## config.mk

```make
export PLATFORM = ihp-sg13g2
export DESIGN_NAME = neuron_tdm_scheduler_flat
export DESIGN_NICKNAME = d
export VERILOG_FILES = /design/src/rtl/neuron_tdm_scheduler_pkg.sv /design/src/rtl/neuron_tdm_scheduler_if.sv /design/src/rtl/neuron_lif_alu.sv /design/src/rtl/neuron_tdm_scheduler.sv /design/src/flat_wrapper.sv
export SDC_FILE = /design/constraint.sdc
export NUM_CORES = 1
export LEC_CHECK = 0
export ABC_AREA = 1
export BUFFER_PORTS_ARGS = -buffer_cell sg13g2_buf_2
export CAP_MARGIN = 0
export CORE_MARGIN = 20
export CORE_UTILIZATION = 55
export CTS_BUF_LIST = sg13g2_buf_8
export DETAILED_ROUTE_END_ITERATION = 12
export PLACE_DENSITY = 0.84
export REMOVE_ABC_BUFFERS = 1
export SLEW_MARGIN = 20
export SYNTH_ARGS = -nofsm -noshare
export SYNTH_HDL_FRONTEND = slang
export SYNTH_SLANG_ARGS = --single-unit
export TNS_END_PERCENT = 5
```

## constraint.sdc

```tcl
create_clock -name clk -period 3.2 [get_ports clk]
set_input_delay 0.32 -clock clk [delete_from_list [all_inputs] [get_ports clk]]
set_output_delay 0.32 -clock clk [all_outputs]
set_load 0.005 [all_outputs]
```

## src/rtl/neuron_tdm_scheduler_pkg.sv

```systemverilog
// Shared types, field widths and saturating arithmetic for the time-multiplexed
// leaky integrate-and-fire scheduler.
package neuron_pkg;

  typedef enum logic [2:0] {
    IDLE,
    LEAK,
    ACC0,
    ACC1,
    CMP,
    DONE
  } state_t;

  localparam logic [1:0] SEL_W0  = 2'd0;
  localparam logic [1:0] SEL_W1  = 2'd1;
  localparam logic [1:0] SEL_THR = 2'd2;
  localparam logic [1:0] SEL_CLR = 2'd3;

  localparam int V_W_DEF = 10;
  localparam int WGT_W   = 4;
  localparam int IN_W    = 4;
  localparam int THR_W   = 8;
  localparam int CFG_W   = 8;

  // Operands are small enough that a 32-bit sum never wraps before clamping.
  function automatic int sat_add(input int a, input int b, input int vw);
    int sum;
    int hi;
    int lo;
    sum = a + b;
    hi  = (1 <<< (vw - 1)) - 1;
    lo  = -(1 <<< (vw - 1));
    if (sum > hi) begin
      return hi;
    end
    if (sum < lo) begin
      return lo;
    end
    return sum;
  endfunction

endpackage

```

## src/rtl/neuron_tdm_scheduler_if.sv

```systemverilog
// Input/config/spike bundle between the pin wrapper and the neuron scheduler.
interface neuron_tdm_scheduler_if
  import neuron_pkg::*;
#(
  parameter int N_NEURONS = 4,
  parameter int V_W       = V_W_DEF
);
  localparam int AW = $clog2(N_NEURONS);

  logic                  tick_i;
  logic [IN_W-1:0]       x0_i;
  logic [IN_W-1:0]       x1_i;
  logic                  cfg_we_i;
  logic [AW-1:0]         cfg_addr_i;
  logic [1:0]            cfg_sel_i;
  logic [CFG_W-1:0]      cfg_data_i;
  logic signed [V_W-1:0] vmem_o;
  logic                  busy_o;
  logic                  done_o;
  logic [N_NEURONS-1:0]  spike_o;

  modport master (
    output tick_i, x0_i, x1_i, cfg_we_i, cfg_addr_i, cfg_sel_i, cfg_data_i,
    input  vmem_o, busy_o, done_o, spike_o
  );

  modport slave (
    input  tick_i, x0_i, x1_i, cfg_we_i, cfg_addr_i, cfg_sel_i, cfg_data_i,
    output vmem_o, busy_o, done_o, spike_o
  );

endinterface

```

## src/rtl/neuron_lif_alu.sv

```systemverilog
// Registered accumulator that performs leak, the two weighted accumulates and the
// threshold compare for whichever neuron the scheduler is currently visiting.
module neuron_lif_alu
  import neuron_pkg::*;
#(
  parameter int V_W        = V_W_DEF,
  parameter int LEAK_SHIFT = 2
) (
  input  logic                    clk,
  input  logic                    rst,
  input  state_t                  op,
  input  logic signed [V_W-1:0]   v,
  input  logic signed [WGT_W-1:0] w,
  input  logic [IN_W-1:0]         x,
  input  logic signed [THR_W-1:0] thr,
  output logic signed [V_W-1:0]   acc,
  output logic                    fire
);

  logic signed [WGT_W+IN_W:0] prod;
  logic signed [V_W-1:0]      leak_val;
  int                         sum;

  // The input is unsigned, so it gets a zero sign bit before the signed multiply.
  assign prod     = w * $signed({1'b0, x});
  assign leak_val = v - (v >>> LEAK_SHIFT);
  assign sum      = sat_add(int'(acc), int'(prod), V_W);
  assign fire     = int'(acc) >= int'(thr);

  always_ff @(posedge clk) begin
    if (rst) begin
      acc <= '0;
    end else begin
      case (op)
        LEAK:       acc <= leak_val;
        ACC0, ACC1: acc <= sum[V_W-1:0];
        default:    acc <= acc;
      endcase
    end
  end

endmodule

```

## src/rtl/neuron_tdm_scheduler.sv

```systemverilog
// Sequences N_NEURONS virtual LIF neurons through one shared ALU per tick and
// owns the weight, threshold and membrane register files.
module neuron_tdm_scheduler
  import neuron_pkg::*;
#(
  parameter int N_NEURONS  = 4,
  parameter int LEAK_SHIFT = 2,
  parameter int V_W        = V_W_DEF,
  parameter int THRESH_DEF = 8
) (
  input logic                   clk,
  input logic                   rst,
  neuron_tdm_scheduler_if.slave bus
);

  localparam int AW = $clog2(N_NEURONS);

  state_t                  state_reg;
  logic [AW-1:0]           idx_reg;
  logic [IN_W-1:0]         x0_reg;
  logic [IN_W-1:0]         x1_reg;
  logic                    busy_reg;
  logic                    done_reg;
  logic [N_NEURONS-1:0]    spike_reg;
  logic [N_NEURONS-1:0]    spk_reg;
  logic [N_NEURONS-1:0]    spk_next;
  logic signed [V_W-1:0]   v_reg   [N_NEURONS];
  logic signed [WGT_W-1:0] w0_reg  [N_NEURONS];
  logic signed [WGT_W-1:0] w1_reg  [N_NEURONS];
  logic signed [THR_W-1:0] thr_reg [N_NEURONS];

  logic signed [WGT_W-1:0] alu_w;
  logic [IN_W-1:0]         alu_x;
  logic signed [V_W-1:0]   alu_acc;
  logic                    fire;
  logic                    cfg_ok;
  logic                    last;

  assign alu_w  = (state_reg == ACC1) ? w1_reg[idx_reg] : w0_reg[idx_reg];
  assign alu_x  = (state_reg == ACC1) ? x1_reg : x0_reg;
  assign last   = (idx_reg == AW'(N_NEURONS - 1));
  assign cfg_ok = bus.cfg_we_i && (state_reg == IDLE) && (int'(bus.cfg_addr_i) < N_NEURONS);

  neuron_lif_alu #(
    .V_W        (V_W),
    .LEAK_SHIFT (LEAK_SHIFT)
  ) u_alu (
    .clk  (clk),
    .rst  (rst),
    .op   (state_reg),
    .v    (v_reg[idx_reg]),
    .w    (alu_w),
    .x    (alu_x),
    .thr  (thr_reg[idx_reg]),
    .acc  (alu_acc),
    .fire (fire)
  );

  // Folds the final neuron's decision in so spike_o is valid alongside done_o.
  always_comb begin
    spk_next          = spk_reg;
    spk_next[idx_reg] = fire;
  end

  always_ff @(posedge clk) begin
    if (rst) begin
      state_reg <= IDLE;
      idx_reg   <= '0;
      x0_reg    <= '0;
      x1_reg    <= '0;
      busy_reg  <= 1'b0;
      done_reg  <= 1'b0;
      spike_reg <= '0;
      spk_reg   <= '0;
      for (int i = 0; i < N_NEURONS; i++) begin
        v_reg[i]   <= '0;
        w0_reg[i]  <= '0;
        w1_reg[i]  <= '0;
        thr_reg[i] <= THR_W'(THRESH_DEF);
      end
    end else begin
      done_reg <= 1'b0;
      case (state_reg)
        IDLE: begin
          if (bus.tick_i) begin
            x0_reg    <= bus.x0_i;
            x1_reg    <= bus.x1_i;
            idx_reg   <= '0;
            busy_reg  <= 1'b1;
            state_reg <= LEAK;
          end
        end
        LEAK: state_reg <= ACC0;
        ACC0: state_reg <= ACC1;
        ACC1: state_reg <= CMP;
        CMP: begin
          v_reg[idx_reg]   <= fire ? '0 : alu_acc;
          spk_reg[idx_reg] <= fire;
          if (last) begin
            spike_reg <= spk_next;
            busy_reg  <= 1'b0;
            done_reg  <= 1'b1;
            state_reg <= DONE;
          end else begin
            idx_reg   <= idx_reg + 1'b1;
            state_reg <= LEAK;
          end
        end
        DONE:    state_reg <= IDLE;
        default: state_reg <= IDLE;
      endcase

      if (cfg_ok) begin
        case (bus.cfg_sel_i)
          SEL_W0:  w0_reg[bus.cfg_addr_i]  <= $signed(bus.cfg_data_i[WGT_W-1:0]);
          SEL_W1:  w1_reg[bus.cfg_addr_i]  <= $signed(bus.cfg_data_i[WGT_W-1:0]);
          SEL_THR: thr_reg[bus.cfg_addr_i] <= $signed(bus.cfg_data_i[THR_W-1:0]);
          default: v_reg[bus.cfg_addr_i]   <= '0;
        endcase
      end
    end
  end

  assign bus.vmem_o  = v_reg[bus.cfg_addr_i];
  assign bus.busy_o  = busy_reg;
  assign bus.done_o  = done_reg;
  assign bus.spike_o = spike_reg;

endmodule

```

## src/flat_wrapper.sv

```systemverilog
// flat-port wrapper written by rule: the top's interface ports become plain ports
module neuron_tdm_scheduler_flat import neuron_pkg::*;
#(
  parameter int N_NEURONS  = 4,
  parameter int LEAK_SHIFT = 2,
  parameter int V_W        = V_W_DEF,
  parameter int THRESH_DEF = 8
)
  (clk, rst, bus_tick_i, bus_x0_i, bus_x1_i, bus_cfg_we_i, bus_cfg_addr_i, bus_cfg_sel_i, bus_cfg_data_i, bus_vmem_o, bus_busy_o, bus_done_o, bus_spike_o);
  neuron_tdm_scheduler_if #(.N_NEURONS(N_NEURONS), .V_W(V_W)) bus_i ();
  input logic clk;
  input logic rst;
  input wire logic [$bits(bus_i.tick_i)-1:0] bus_tick_i;
  input wire logic [$bits(bus_i.x0_i)-1:0] bus_x0_i;
  input wire logic [$bits(bus_i.x1_i)-1:0] bus_x1_i;
  input wire logic [$bits(bus_i.cfg_we_i)-1:0] bus_cfg_we_i;
  input wire logic [$bits(bus_i.cfg_addr_i)-1:0] bus_cfg_addr_i;
  input wire logic [$bits(bus_i.cfg_sel_i)-1:0] bus_cfg_sel_i;
  input wire logic [$bits(bus_i.cfg_data_i)-1:0] bus_cfg_data_i;
  output wire logic [$bits(bus_i.vmem_o)-1:0] bus_vmem_o;
  output wire logic [$bits(bus_i.busy_o)-1:0] bus_busy_o;
  output wire logic [$bits(bus_i.done_o)-1:0] bus_done_o;
  output wire logic [$bits(bus_i.spike_o)-1:0] bus_spike_o;
  assign bus_i.tick_i = bus_tick_i;
  assign bus_i.x0_i = bus_x0_i;
  assign bus_i.x1_i = bus_x1_i;
  assign bus_i.cfg_we_i = bus_cfg_we_i;
  assign bus_i.cfg_addr_i = bus_cfg_addr_i;
  assign bus_i.cfg_sel_i = bus_cfg_sel_i;
  assign bus_i.cfg_data_i = bus_cfg_data_i;
  assign bus_vmem_o = bus_i.vmem_o;
  assign bus_busy_o = bus_i.busy_o;
  assign bus_done_o = bus_i.done_o;
  assign bus_spike_o = bus_i.spike_o;
  neuron_tdm_scheduler #(.N_NEURONS(N_NEURONS), .LEAK_SHIFT(LEAK_SHIFT), .V_W(V_W), .THRESH_DEF(THRESH_DEF)) u_core (.clk(clk), .rst(rst), .bus(bus_i));
endmodule
```

==> flow_summary_export.csv, run 1 <==
group,metric,value,unit
synth,ys.flop_type,"sg13g2_dfrbpq_1",
sta,timing_hold_violations_final,0,
grt,grt_pass1_wl,48400,um
drt,vias,8049,
power_and_ir_drop,vdd_ir_drop_max,10800,uV
grt,grt_max_degree,17,
drt,wirelength,31500,um
clocking,clock_tree.root_cell,"sg13g2_buf_8",
placed_design,detailed_place_hpwl,24200,um
drt,wire_per_inst,22.8,um
drt,drtIter0Drc,386,
synth,avgSynthCellArea,13.5,um2
floorplan,tapcell.inserted,0,
clocking,cts_num_sinks,138,
sta,maxClockFrequency,337,MHz
floorplan,core.rowCount,43,
cells_and_area,drive_gt1_share,12.2,%
hold_path,hp-class,"in -> reg",
synth,synth-compound-area-share,18.5,%
sta,min_period,2970,ps
drt,drt_pre_antenna_iters,5,
worst_setup_path,critPathMaxFanout,8,
floorplan,initial_utilization,56.7,%
worst_setup_path,crit_top_cell,"sg13g2_nand2_2",
synth,ys_ff_latch,138,
synth,synth.most_common_cell,"sg13g2_nand2_1",
synth,synth-xor-area-share,3.02,%
job,timing.max_cap.violations,0,
floorplan,design.die.area,43000,um2
cells_and_area,design.final.nets,1401,
grt,globalRouteTotalUtil,9.83,%
floorplan,die-height,207,um
grt,global_route.overflow_total,0,
grt,initial_antenna_violation_count,0,
synth,synth.yosys.seq_area_share,43.9,%
sta,slew_headroom,76.1,%
worst_setup_path,slowest_stage,"sg13g2_dfrbpq_1",
sta,worst_slew_pin_slew,598,ps
power_and_ir_drop,power_per_cell_area,250,nW/um2
clocking,cts.clk_slew.worst_paths,20,ps
clocking,cts_made_buffers,49,
placed_design,portBuffers,39,
synth,netlist.top_cell.by_area,"sg13g2_dfrbpq_1",
worst_setup_path,r2r_slack,230,ps
synth,ys_top_cells_by_count,"221 x sg13g2_nand2_1, 191 x sg13g2_o21ai_1, 138 x sg13g2_dfrbpq_1, 121 x sg13g2_inv_1, 81 x sg13g2_a21oi_1",
floorplan,coreArea,27200,um2
placed_design,gp_congestion,0.485,
floorplan,die_w,207,um
drt,ant_nets,0,
synth,syn-cell-area,15400,um2
cells_and_area,fillers,1409,
clocking,clock_tree.buffer_depth,3,
clocking,tritoncts,"done",
synth,ys_top_cells_by_area,"sg13g2_dfrbpq_1 44%, sg13g2_o21ai_1 11%, sg13g2_nand2_1 10%",
worst_setup_path,worst_setup_path_end_kind,"register",
worst_setup_path,worst-path-buf-inv,3,
drt,post-route-drc-count,0,
cells_and_area,synthToLayoutAreaGrowth,16.7,%
sta,finClkSkew,8.72,ps
floorplan,io-pin-count,40,
clocking,worst_skew_late_latency,310,ps
sta,fin_hold_ws,200,ps
synth,post-synth-top-area-fraction,43.9,%
cells_and_area,finish.utilization,66.2,%
worst_setup_path,crit_arrival,3140,ps
synth,muxShareOfSynthArea,1.18,%
synth,main_combinational_cell_family_by_area_after_synthesis,"simple AND/OR/NAND/NOR gates",
cells_and_area,largest_reg_flops,40,
sta,period_share,92.7,%
worst_setup_path,worstSetupStartpointType,"register",
worst_setup_path,setup.worst_path.class,"reg -> reg",
sta,setup_total_negative_slack,0,ps
sta,drv_slew,0,
clocking,htreeDepth,5,
worst_setup_path,critPathRequiredTime,3370,ps
clocking,cts-hold-fix-buffers,0,
grt,via_count_of_the_first_global_routing_pass,7541,
synth,postSynthCellCount,1137,
synth,post_synth_and_or_nand_nor_area_fraction,25.6,%
sta,finalSetupViolCount,0,
cells_and_area,antenna-diode-count,0,
worst_setup_path,critPathMaxStageDelay,260,ps
worst_setup_path,cp_top_family,"simple AND/OR/NAND/NOR gates",
run_status,status,"complete, but fails checks",
synth,yosysWarnings,1,
drt,avgViaCountPerCell,5.81,
power_and_ir_drop,static-leakage-power,659,nW
sta,drv_fanout,1,
run_status,failed_checks,"fanout limit",
synth,synthDistinctLibCells,33,
cells in the final DEF (no fill, tap or decap), types with 9 or more instances in the layout:
cell type and count:
sg13g2_a21oi_1 80, sg13g2_a21oi_2 13, sg13g2_a22oi_1 15, sg13g2_buf_1 62, sg13g2_buf_2 43, sg13g2_buf_8 50, sg13g2_dfrbpq_1 138, sg13g2_inv_1 131
sg13g2_mux2_1 10, sg13g2_nand2_1 220, sg13g2_nand2_2 48, sg13g2_nand2b_1 34, sg13g2_nand3_1 58, sg13g2_nor2_1 64, sg13g2_nor2b_1 9, sg13g2_nor3_1 17
sg13g2_o21ai_1 191, sg13g2_tiehi 138, sg13g2_xnor2_1 15, sg13g2_xor2_1 17
worst register-to-register path, delay by kind of cell, from the launching register on:
kind                   cells  stage delay [ps]
AND/OR/NAND/NOR           25             1920
buffers and inverters      3              500
flip-flops                 1              260
AO/OA/AOI/OAI              2              160
power by group:
group,internal [mW],switching [mW]
Combinational,0.125,0.256
Clock,1.13,0.583
Sequential,2.38,0.0213
cells by family after synthesis:
logic type / after synthesis
AOI/OAI and AO/OA: 302
xor gates and xnor gates: 32
buffers and inverters: 178
DFF: 138
muxes: 10
other: 1
and+or+nand+nor: 476
per-stage QoR:
| step | power [mW] | setup slack (ps) | instance area, um2 | std cells |
|---|---|---|---|---|
| after floorplan | 2.67 | -321 | 15900 | 1219 |
| after global placement | 2.78 | 242 | 16700 | 1319 |
| after detailed placement | 2.79 | 117 | 16700 | 1319 |
| after CTS | 4.49 | 101 | 17900 | 1378 |
| after global routing | 4.63 | -10.7 | 18000 | 1385 |
| final | 4.50 | 233 | 18000 | 1385 |
routing by layer:
layer / routed length [um] / up-vias / global-route usage, %
Metal1: - / 4153 / -
Metal2: 16500 / 3582 / 25.3
Metal3: 13000 / 312 / 14.9
Metal4: 2080 / 2 / 0.345
Metal5: 13 / - / 0
final cells by class:
| type | instances | area (um2) | area share (%) |
|---|---|---|---|
| clock buffer | 49 | 1160 | 6.43 |
| clock inverter | 10 | 54.4 | 0.303 |
| inverter | 123 | 673 | 3.75 |
| multi-input combinational | 820 | 7440 | 41.4 |
| sequential | 138 | 6760 | 37.6 |
| tie | 138 | 1000 | 5.58 |
| timing repair buffer | 107 | 878 | 4.89 |
path summary, 6_finish.rpt:
check | endpoint | cells after the start | from
max reg2reg | u_core.u_alu.acc[8] | 30 | register
min | u_core.thr_reg[3][5] | 3 | bus_cfg_data_i[5]
max | u_core.u_alu.acc[8] | 30 | register
min reg2reg | u_core.thr_reg[0][6] | 2 | u_core.thr_reg[0][6]
what timing repair did:
action,4_1_cts,5_1_grt
resized for setup,0,10
setup endpoints to repair,0,9
setup buffers,0,7
(Power assumes the default switching activity.)
==> run 2, diff against run 1 <==
--- a/config.mk
+++ b/config.mk
@@ -12,7 +12,7 @@
 export CORE_UTILIZATION = 55
 export CTS_BUF_LIST = sg13g2_buf_8
 export DETAILED_ROUTE_END_ITERATION = 12
-export PLACE_DENSITY = 0.84
+export PLACE_DENSITY_LB_ADDON = 0.2
 export REMOVE_ABC_BUFFERS = 1
 export SLEW_MARGIN = 20
 export SYNTH_ARGS = -nofsm -noshare
==> flow_summary_export.csv, run 2 (synthesis results as in run 1) <==
group,metric,value,unit
clocking,tritoncts,"done",
power_and_ir_drop,clkPwrFrac,38.1,%
sta,worst_slew_pin_slew,633,ps
clocking,cts.clk_slew.worst_paths,30,ps
drt,drt_pre_antenna_iters,5,
clocking,cts_num_sinks,138,
drt,avgViaCountPerCell,5.74,
placed_design,gp_congestion,0.494,
sta,period_share,93.2,%
sta,maxClockFrequency,335,MHz
floorplan,die_w,207,um
power_and_ir_drop,switching_share,19.1,%
cells_and_area,fillers,1458,
worst_setup_path,critPathMaxFanout,8,
drt,routed_wl_metal3,13700,um
sta,min_period,2980,ps
drt,wire_per_inst,23.0,um
cells_and_area,multi_input_area,7440,um2
clocking,worst_skew_late_latency,300,ps
clocking,clock_tree.buffer_depth,3,
worst_setup_path,worst_setup_path_end_kind,"register",
worst_setup_path,critPathMaxStageDelay,210,ps
grt,global_route.overflow_total,0,
grt,initial_antenna_violation_count,0,
cells_and_area,sequential_cell_area,6760,um2
sta,slew_headroom,74.8,%
sta,drv_fanout,1,
drt,routed_metal4_length,1290,um
grt,via_count_of_the_first_global_routing_pass,7876,
placed_design,detailed_place_hpwl,24700,um
clocking,clock_tree.root_cell,"sg13g2_buf_8",
power_and_ir_drop,power_per_cell_area,249,nW/um2
floorplan,io-pin-count,40,
cells_and_area,design.final.nets,1407,
worst_setup_path,critPathRequiredTime,3380,ps
job,timing.max_cap.violations,0,
run_status,status,"complete, but fails checks",
sta,setup_total_negative_slack,0,ps
drt,vias,7990,
drt,drtIter0Drc,384,
worst_setup_path,crit_arrival,3160,ps
floorplan,initial_utilization,56.7,%
drt,routedLengthmetal2,16900,um
worst_setup_path,worstSetupStartpointType,"register",
power_and_ir_drop,static-leakage-power,644,nW
cells_and_area,synthToLayoutAreaGrowth,17.1,%
grt,globalRouteTotalUtil,10.1,%
cells_and_area,most-common-layout-cells,"220 x sg13g2_nand2_1, 191 x sg13g2_o21ai_1, 138 x sg13g2_tiehi",
clocking,htreeDepth,5,
power_and_ir_drop,vdd_ir_drop_max,11300,uV
floorplan,design.die.area,43000,um2
power_and_ir_drop,p_comb_share,8.5,%
cells_and_area,layout.cells.most_common,"sg13g2_nand2_1",
floorplan,tapcell.inserted,0,
power_and_ir_drop,cellInternalPower,3.63,mW
drt,wirelength,31900,um
power_and_ir_drop,power.sequential.fraction,53.5,%
drt,ant_nets,0,
worst_setup_path,cp_top_family,"simple AND/OR/NAND/NOR gates",
clocking,cts_made_buffers,49,
placed_design,portBuffers,39,
sta,timing_hold_violations_final,0,
power_and_ir_drop,power.switching,858,uW
sta,drv_slew,0,
sta,finClkSkew,5.56,ps
drt,post-route-drc-count,0,
worst_setup_path,crit_top_cell,"sg13g2_nand2_2",
floorplan,die-height,207,um
grt,grt_max_degree,17,
worst_setup_path,worst-path-buf-inv,5,
floorplan,core.rowCount,43,
floorplan,coreArea,27200,um2
hold_path,hp-class,"in -> reg",
worst_setup_path,setup.worst_path.class,"reg -> reg",
sta,finalSetupViolCount,0,
cells_and_area,antenna-diode-count,0,
cells_and_area,finish.utilization,66.4,%
cells_and_area,largest_reg_flops,40,
cells_and_area,drive_gt1_share,12.6,%
run_status,failed_checks,"fanout limit",
worst_setup_path,slowest_stage,"sg13g2_dfrbpq_1",
grt,grt_pass1_wl,50000,um
## run 2: changes by cell type in the layout (fill, tap and decap cells not counted), sizes merged
cell,before,now
buf,156,162
## run 2: worst paths after layout
| check | start | to | slack [ps] | cells after the start |
|---|---|---|---|---|
| max | u_core.state_reg[1] | u_core.u_alu.acc[3] | 220 | 33 |
| min | bus_cfg_data_i[4] | u_core.thr_reg[3][4] | 210 | 3 |
| max reg2reg | u_core.state_reg[1] | u_core.u_alu.acc[3] | 220 | 33 |
| min reg2reg | u_core.thr_reg[0][5] | u_core.thr_reg[0][5] | 290 | 2 |
## run 2: power groups by stage
stage | registers, mW | logic [mW] | clock network, mW
finish | 2.40 | 0.381 | 1.71
global placement | 2.42 | 0.365 | 0
detailed placement | 2.42 | 0.369 | 0
floorplan | 2.41 | 0.258 | 0
CTS | 2.40 | 0.372 | 1.72
global route | 2.41 | 0.426 | 1.81
## run 2: tightest hold or removal path: stages
cell            delay, ps
sg13g2_buf_2           60
sg13g2_nand2_1         40
sg13g2_o21ai_1         50
## run 2: area by class of cell
cell class                 count  area share (%)
timing repair buffer         113            5.16
sequential                   138            37.5
multi-input combinational    820            41.3
inverter                     123            3.74
clock inverter                10           0.302
tie                          138            5.56
clock buffer                  49            6.41
## run 2: metal layers
layer / vias up / track usage, %
Metal5: - / 0
Metal1: 4173 / -
Metal4: 2 / 0.167
Metal3: 207 / 15.8
Metal2: 3608 / 25.5
## run 2: per-stage QoR
stage	area (um2)	worst slack, ps	hold slack, ps	cells	power [mW]
6_report	18000	218	205	1391	4.49
5_1_grt	18000	-18.0	190	1391	4.64
4_1_cts	17900	131	186	1382	4.50
3_5_place_dp	16700	157	282	1323	2.79
3_3_place_gp	16700	230	275	1323	2.79
2_1_floorplan	15900	-321	265	1219	2.67
## run 2: what timing repair did
| action | in CTS | in global routing |
|---|---|---|
| setup buffers | 0 | 9 |
| endpoints found under the setup margin | 0 | 9 |
| gates resized for setup | 0 | 9 |
| hold buffers | 0 | 0 |
==> run 3, diff against run 2 <==
--- a/config.mk
+++ b/config.mk
@@ -8,12 +8,13 @@
 export ABC_AREA = 1
 export BUFFER_PORTS_ARGS = -buffer_cell sg13g2_buf_2
 export CAP_MARGIN = 0
-export CORE_MARGIN = 20
+export CORE_MARGIN = 18
 export CORE_UTILIZATION = 55
 export CTS_BUF_LIST = sg13g2_buf_8
 export DETAILED_ROUTE_END_ITERATION = 12
 export PLACE_DENSITY_LB_ADDON = 0.2
 export REMOVE_ABC_BUFFERS = 1
+export SETUP_SLACK_MARGIN = 0.3
 export SLEW_MARGIN = 20
 export SYNTH_ARGS = -nofsm -noshare
 export SYNTH_HDL_FRONTEND = slang
==> flow_summary_export.csv, run 3 (synthesis results as in run 1) <==
group,metric,value,unit
placed_design,portBuffers,39,
worst_setup_path,worst_setup_path_end_kind,"register",
drt,wirelength,33300,um
clocking,cts_num_sinks,138,
sta,slew_headroom,76.2,%
cells_and_area,design.final.nets,1448,
power_and_ir_drop,vdd_ir_drop_max,5810,uV
clocking,htreeDepth,5,
sta,period_share,101,%
worst_setup_path,rr_worst_depth,37,
floorplan,coreArea,27700,um2
worst_setup_path,critPathMaxFanout,6,
sta,finalSetupViolCount,9,
sta,timing_hold_violations_final,0,
worst_setup_path,setup.worst_path.class,"reg -> reg",
worst_setup_path,worstSetupStartpointType,"register",
placed_design,detailed_place_hpwl,24800,um
cells_and_area,antenna-diode-count,0,
clocking,worst_skew_late_latency,310,ps
sta,finalWorstSetupSlack,-41.2,ps
floorplan,die-height,203,um
sta,worst_slew_pin_slew,597,ps
power_and_ir_drop,fin_total_pwr,4.54,mW
grt,initial_antenna_violation_count,0,
worst_setup_path,critPathMaxStageDelay,210,ps
floorplan,die_w,203,um
run_status,status,"complete, but fails checks",
power_and_ir_drop,power.switching,880,uW
grt,grt_max_degree,17,
drt,drtIter0Drc,580,
worst_setup_path,r2r_slack,-40,ps
clocking,tritoncts,"done",
drt,avgViaCountPerCell,5.76,
drt,post-route-drc-count,0,
worst_setup_path,crit-reg2reg-launch,"u_core.state_reg[1]",
power_and_ir_drop,cellInternalPower,3.66,mW
clocking,clock_tree.buffer_depth,3,
worst_setup_path,cp.depth,37,
cells_and_area,fillers,1504,
worst_setup_path,slowest_stage,"sg13g2_dfrbpq_2",
sta,drv_slew,0,
clocking,cts_made_buffers,49,
clocking,cts.clk_slew.worst_paths,30,ps
power_and_ir_drop,static-leakage-power,661,nW
worst_setup_path,crit_arrival,3410,ps
sta,setup_repair_after_global_routing_missed_its_margin,"yes",
run_status,failed_checks,"fanout limit, setup timing",
grt,globalRouteTotalUtil,10.4,%
sta,min_period,3240,ps
job,timing.max_cap.violations,0,
cells_and_area,synthToLayoutAreaGrowth,19.7,%
drt,wire_per_inst,23.2,um
power_and_ir_drop,switching_share,19.4,%
grt,grt_pass1_wl,49700,um
power_and_ir_drop,power.sequential.fraction,53.0,%
hold_path,worst_hold_startpoint,"bus_cfg_data_i[6]",
cells_and_area,layout.cells.most_common,"sg13g2_nand2_1",
cells_and_area,finish.utilization,66.5,%
floorplan,design.die.area,41300,um2
grt,global_route.overflow_total,0,
worst_setup_path,crit_top_cell,"sg13g2_buf_1",
sta,drv_fanout,1,
cells_and_area,most-common-layout-cells,"219 x sg13g2_nand2_1, 191 x sg13g2_o21ai_1, 138 x sg13g2_tiehi",
worst_setup_path,worst-path-buf-inv,32,
floorplan,initial_utilization,55.5,%
sta,finClkSkew,13.1,ps
power_and_ir_drop,p_comb_share,9.4,%
hold_path,hp-class,"in -> reg",
worst_setup_path,critPathRequiredTime,3370,ps
drt,ant_nets,0,
worst_setup_path,regToRegEndpoint,"u_core.u_alu.acc[3]",
worst_setup_path,crit_path_start,"u_core.state_reg[1]",
clocking,cts-hold-fix-buffers,0,
placed_design,gp_congestion,0.473,
worst_setup_path,cp-endpoint,"u_core.u_alu.acc[3]",
floorplan,io-pin-count,40,
cells_and_area,drive_gt1_share,13.3,%
floorplan,core.rowCount,44,
clocking,clock_tree.root_cell,"sg13g2_buf_8",
drt,vias,8250,
worst_setup_path,cp_top_family,"buffers and inverters",
sta,maxClockFrequency,309,MHz
power_and_ir_drop,clkPwrFrac,37.7,%
power_and_ir_drop,power_per_cell_area,247,nW/um2
drt,drt_pre_antenna_iters,5,
floorplan,tapcell.inserted,0,
cells_and_area,largest_reg_flops,40,
grt,via_count_of_the_first_global_routing_pass,7646,
[run 3: cell types whose count changed in the layout (fill, tap and decap cells not counted), sizes merged]
cell and change:
buf +41
[run 3: timing repair]
action | 4_1_cts | 5_1_grt
pin swaps | 5 | 10
setup endpoints to repair | 9 | 10
setup buffers | 10 | 40
gates resized for setup | 4 | 22
[run 3: layer usage]
| layer | global-route usage (%) | wire [um] | share of wire (%) |
|---|---|---|---|
| Metal2 | 27.4 | 17400 | 52 |
| Metal5 | 0 | 0 | 0 |
| Metal4 | 0 | 2320 | 7.0 |
| Metal3 | 15.5 | 13500 | 41 |
[run 3: power by group through the flow]
stage,clock [mW],combinational (mW),sequential [mW]
final,1.71,0.426,2.41
after global routing,1.80,0.471,2.41
after CTS,1.72,0.379,2.40
after detailed placement,0,0.374,2.42
after global placement,0,0.367,2.42
after floorplan,0,0.258,2.41
[run 3: worst min path at each step]
stage	slack (ps)	end	cells after the start
2_1_floorplan	270	u_core.w1_reg[3][2]	2
3_3_place_gp	280	u_core.w0_reg[0][3]	2
3_5_place_dp	280	u_core.w0_reg[0][3]	2
4_1_cts	190	u_core.thr_reg[3][6]	3
5_1_grt	180	u_core.thr_reg[3][6]	3
6_report	200	u_core.thr_reg[3][6]	3
[run 3: per-stage QoR]
| step | cell area, um2 | cells | setup slack, ps | TNS, ps | hold WS [ps] |
|---|---|---|---|---|---|
| after detailed placement | 16700 | 1323 | 185 | 0 | 280 |
| after floorplan | 15900 | 1219 | -321 | -2890 | 265 |
| after CTS | 18000 | 1392 | 303 | 0 | 185 |
| after global routing | 18400 | 1432 | -229 | -2000 | 184 |
| final | 18400 | 1432 | -41.2 | -244 | 205 |
| after global placement | 16700 | 1323 | 242 | 0 | 277 |
[run 3: final cells by class]
type / count / area [um2] / share of cell area [%]
inverters: 123 / 679 / 3.68
multi-input cells: 820 / 7460 / 40.5
clock inverters: 10 / 54.4 / 0.296
flip-flops and latches: 138 / 6770 / 36.7
repair buffers: 154 / 1300 / 7.07
tie cells: 138 / 1000 / 5.44
clock buffers: 49 / 1160 / 6.28
[run 3: worst min-delay path, stage by stage]
cell and delay (ps):
sg13g2_buf_2 60, sg13g2_nand2_1 40, sg13g2_o21ai_1 50
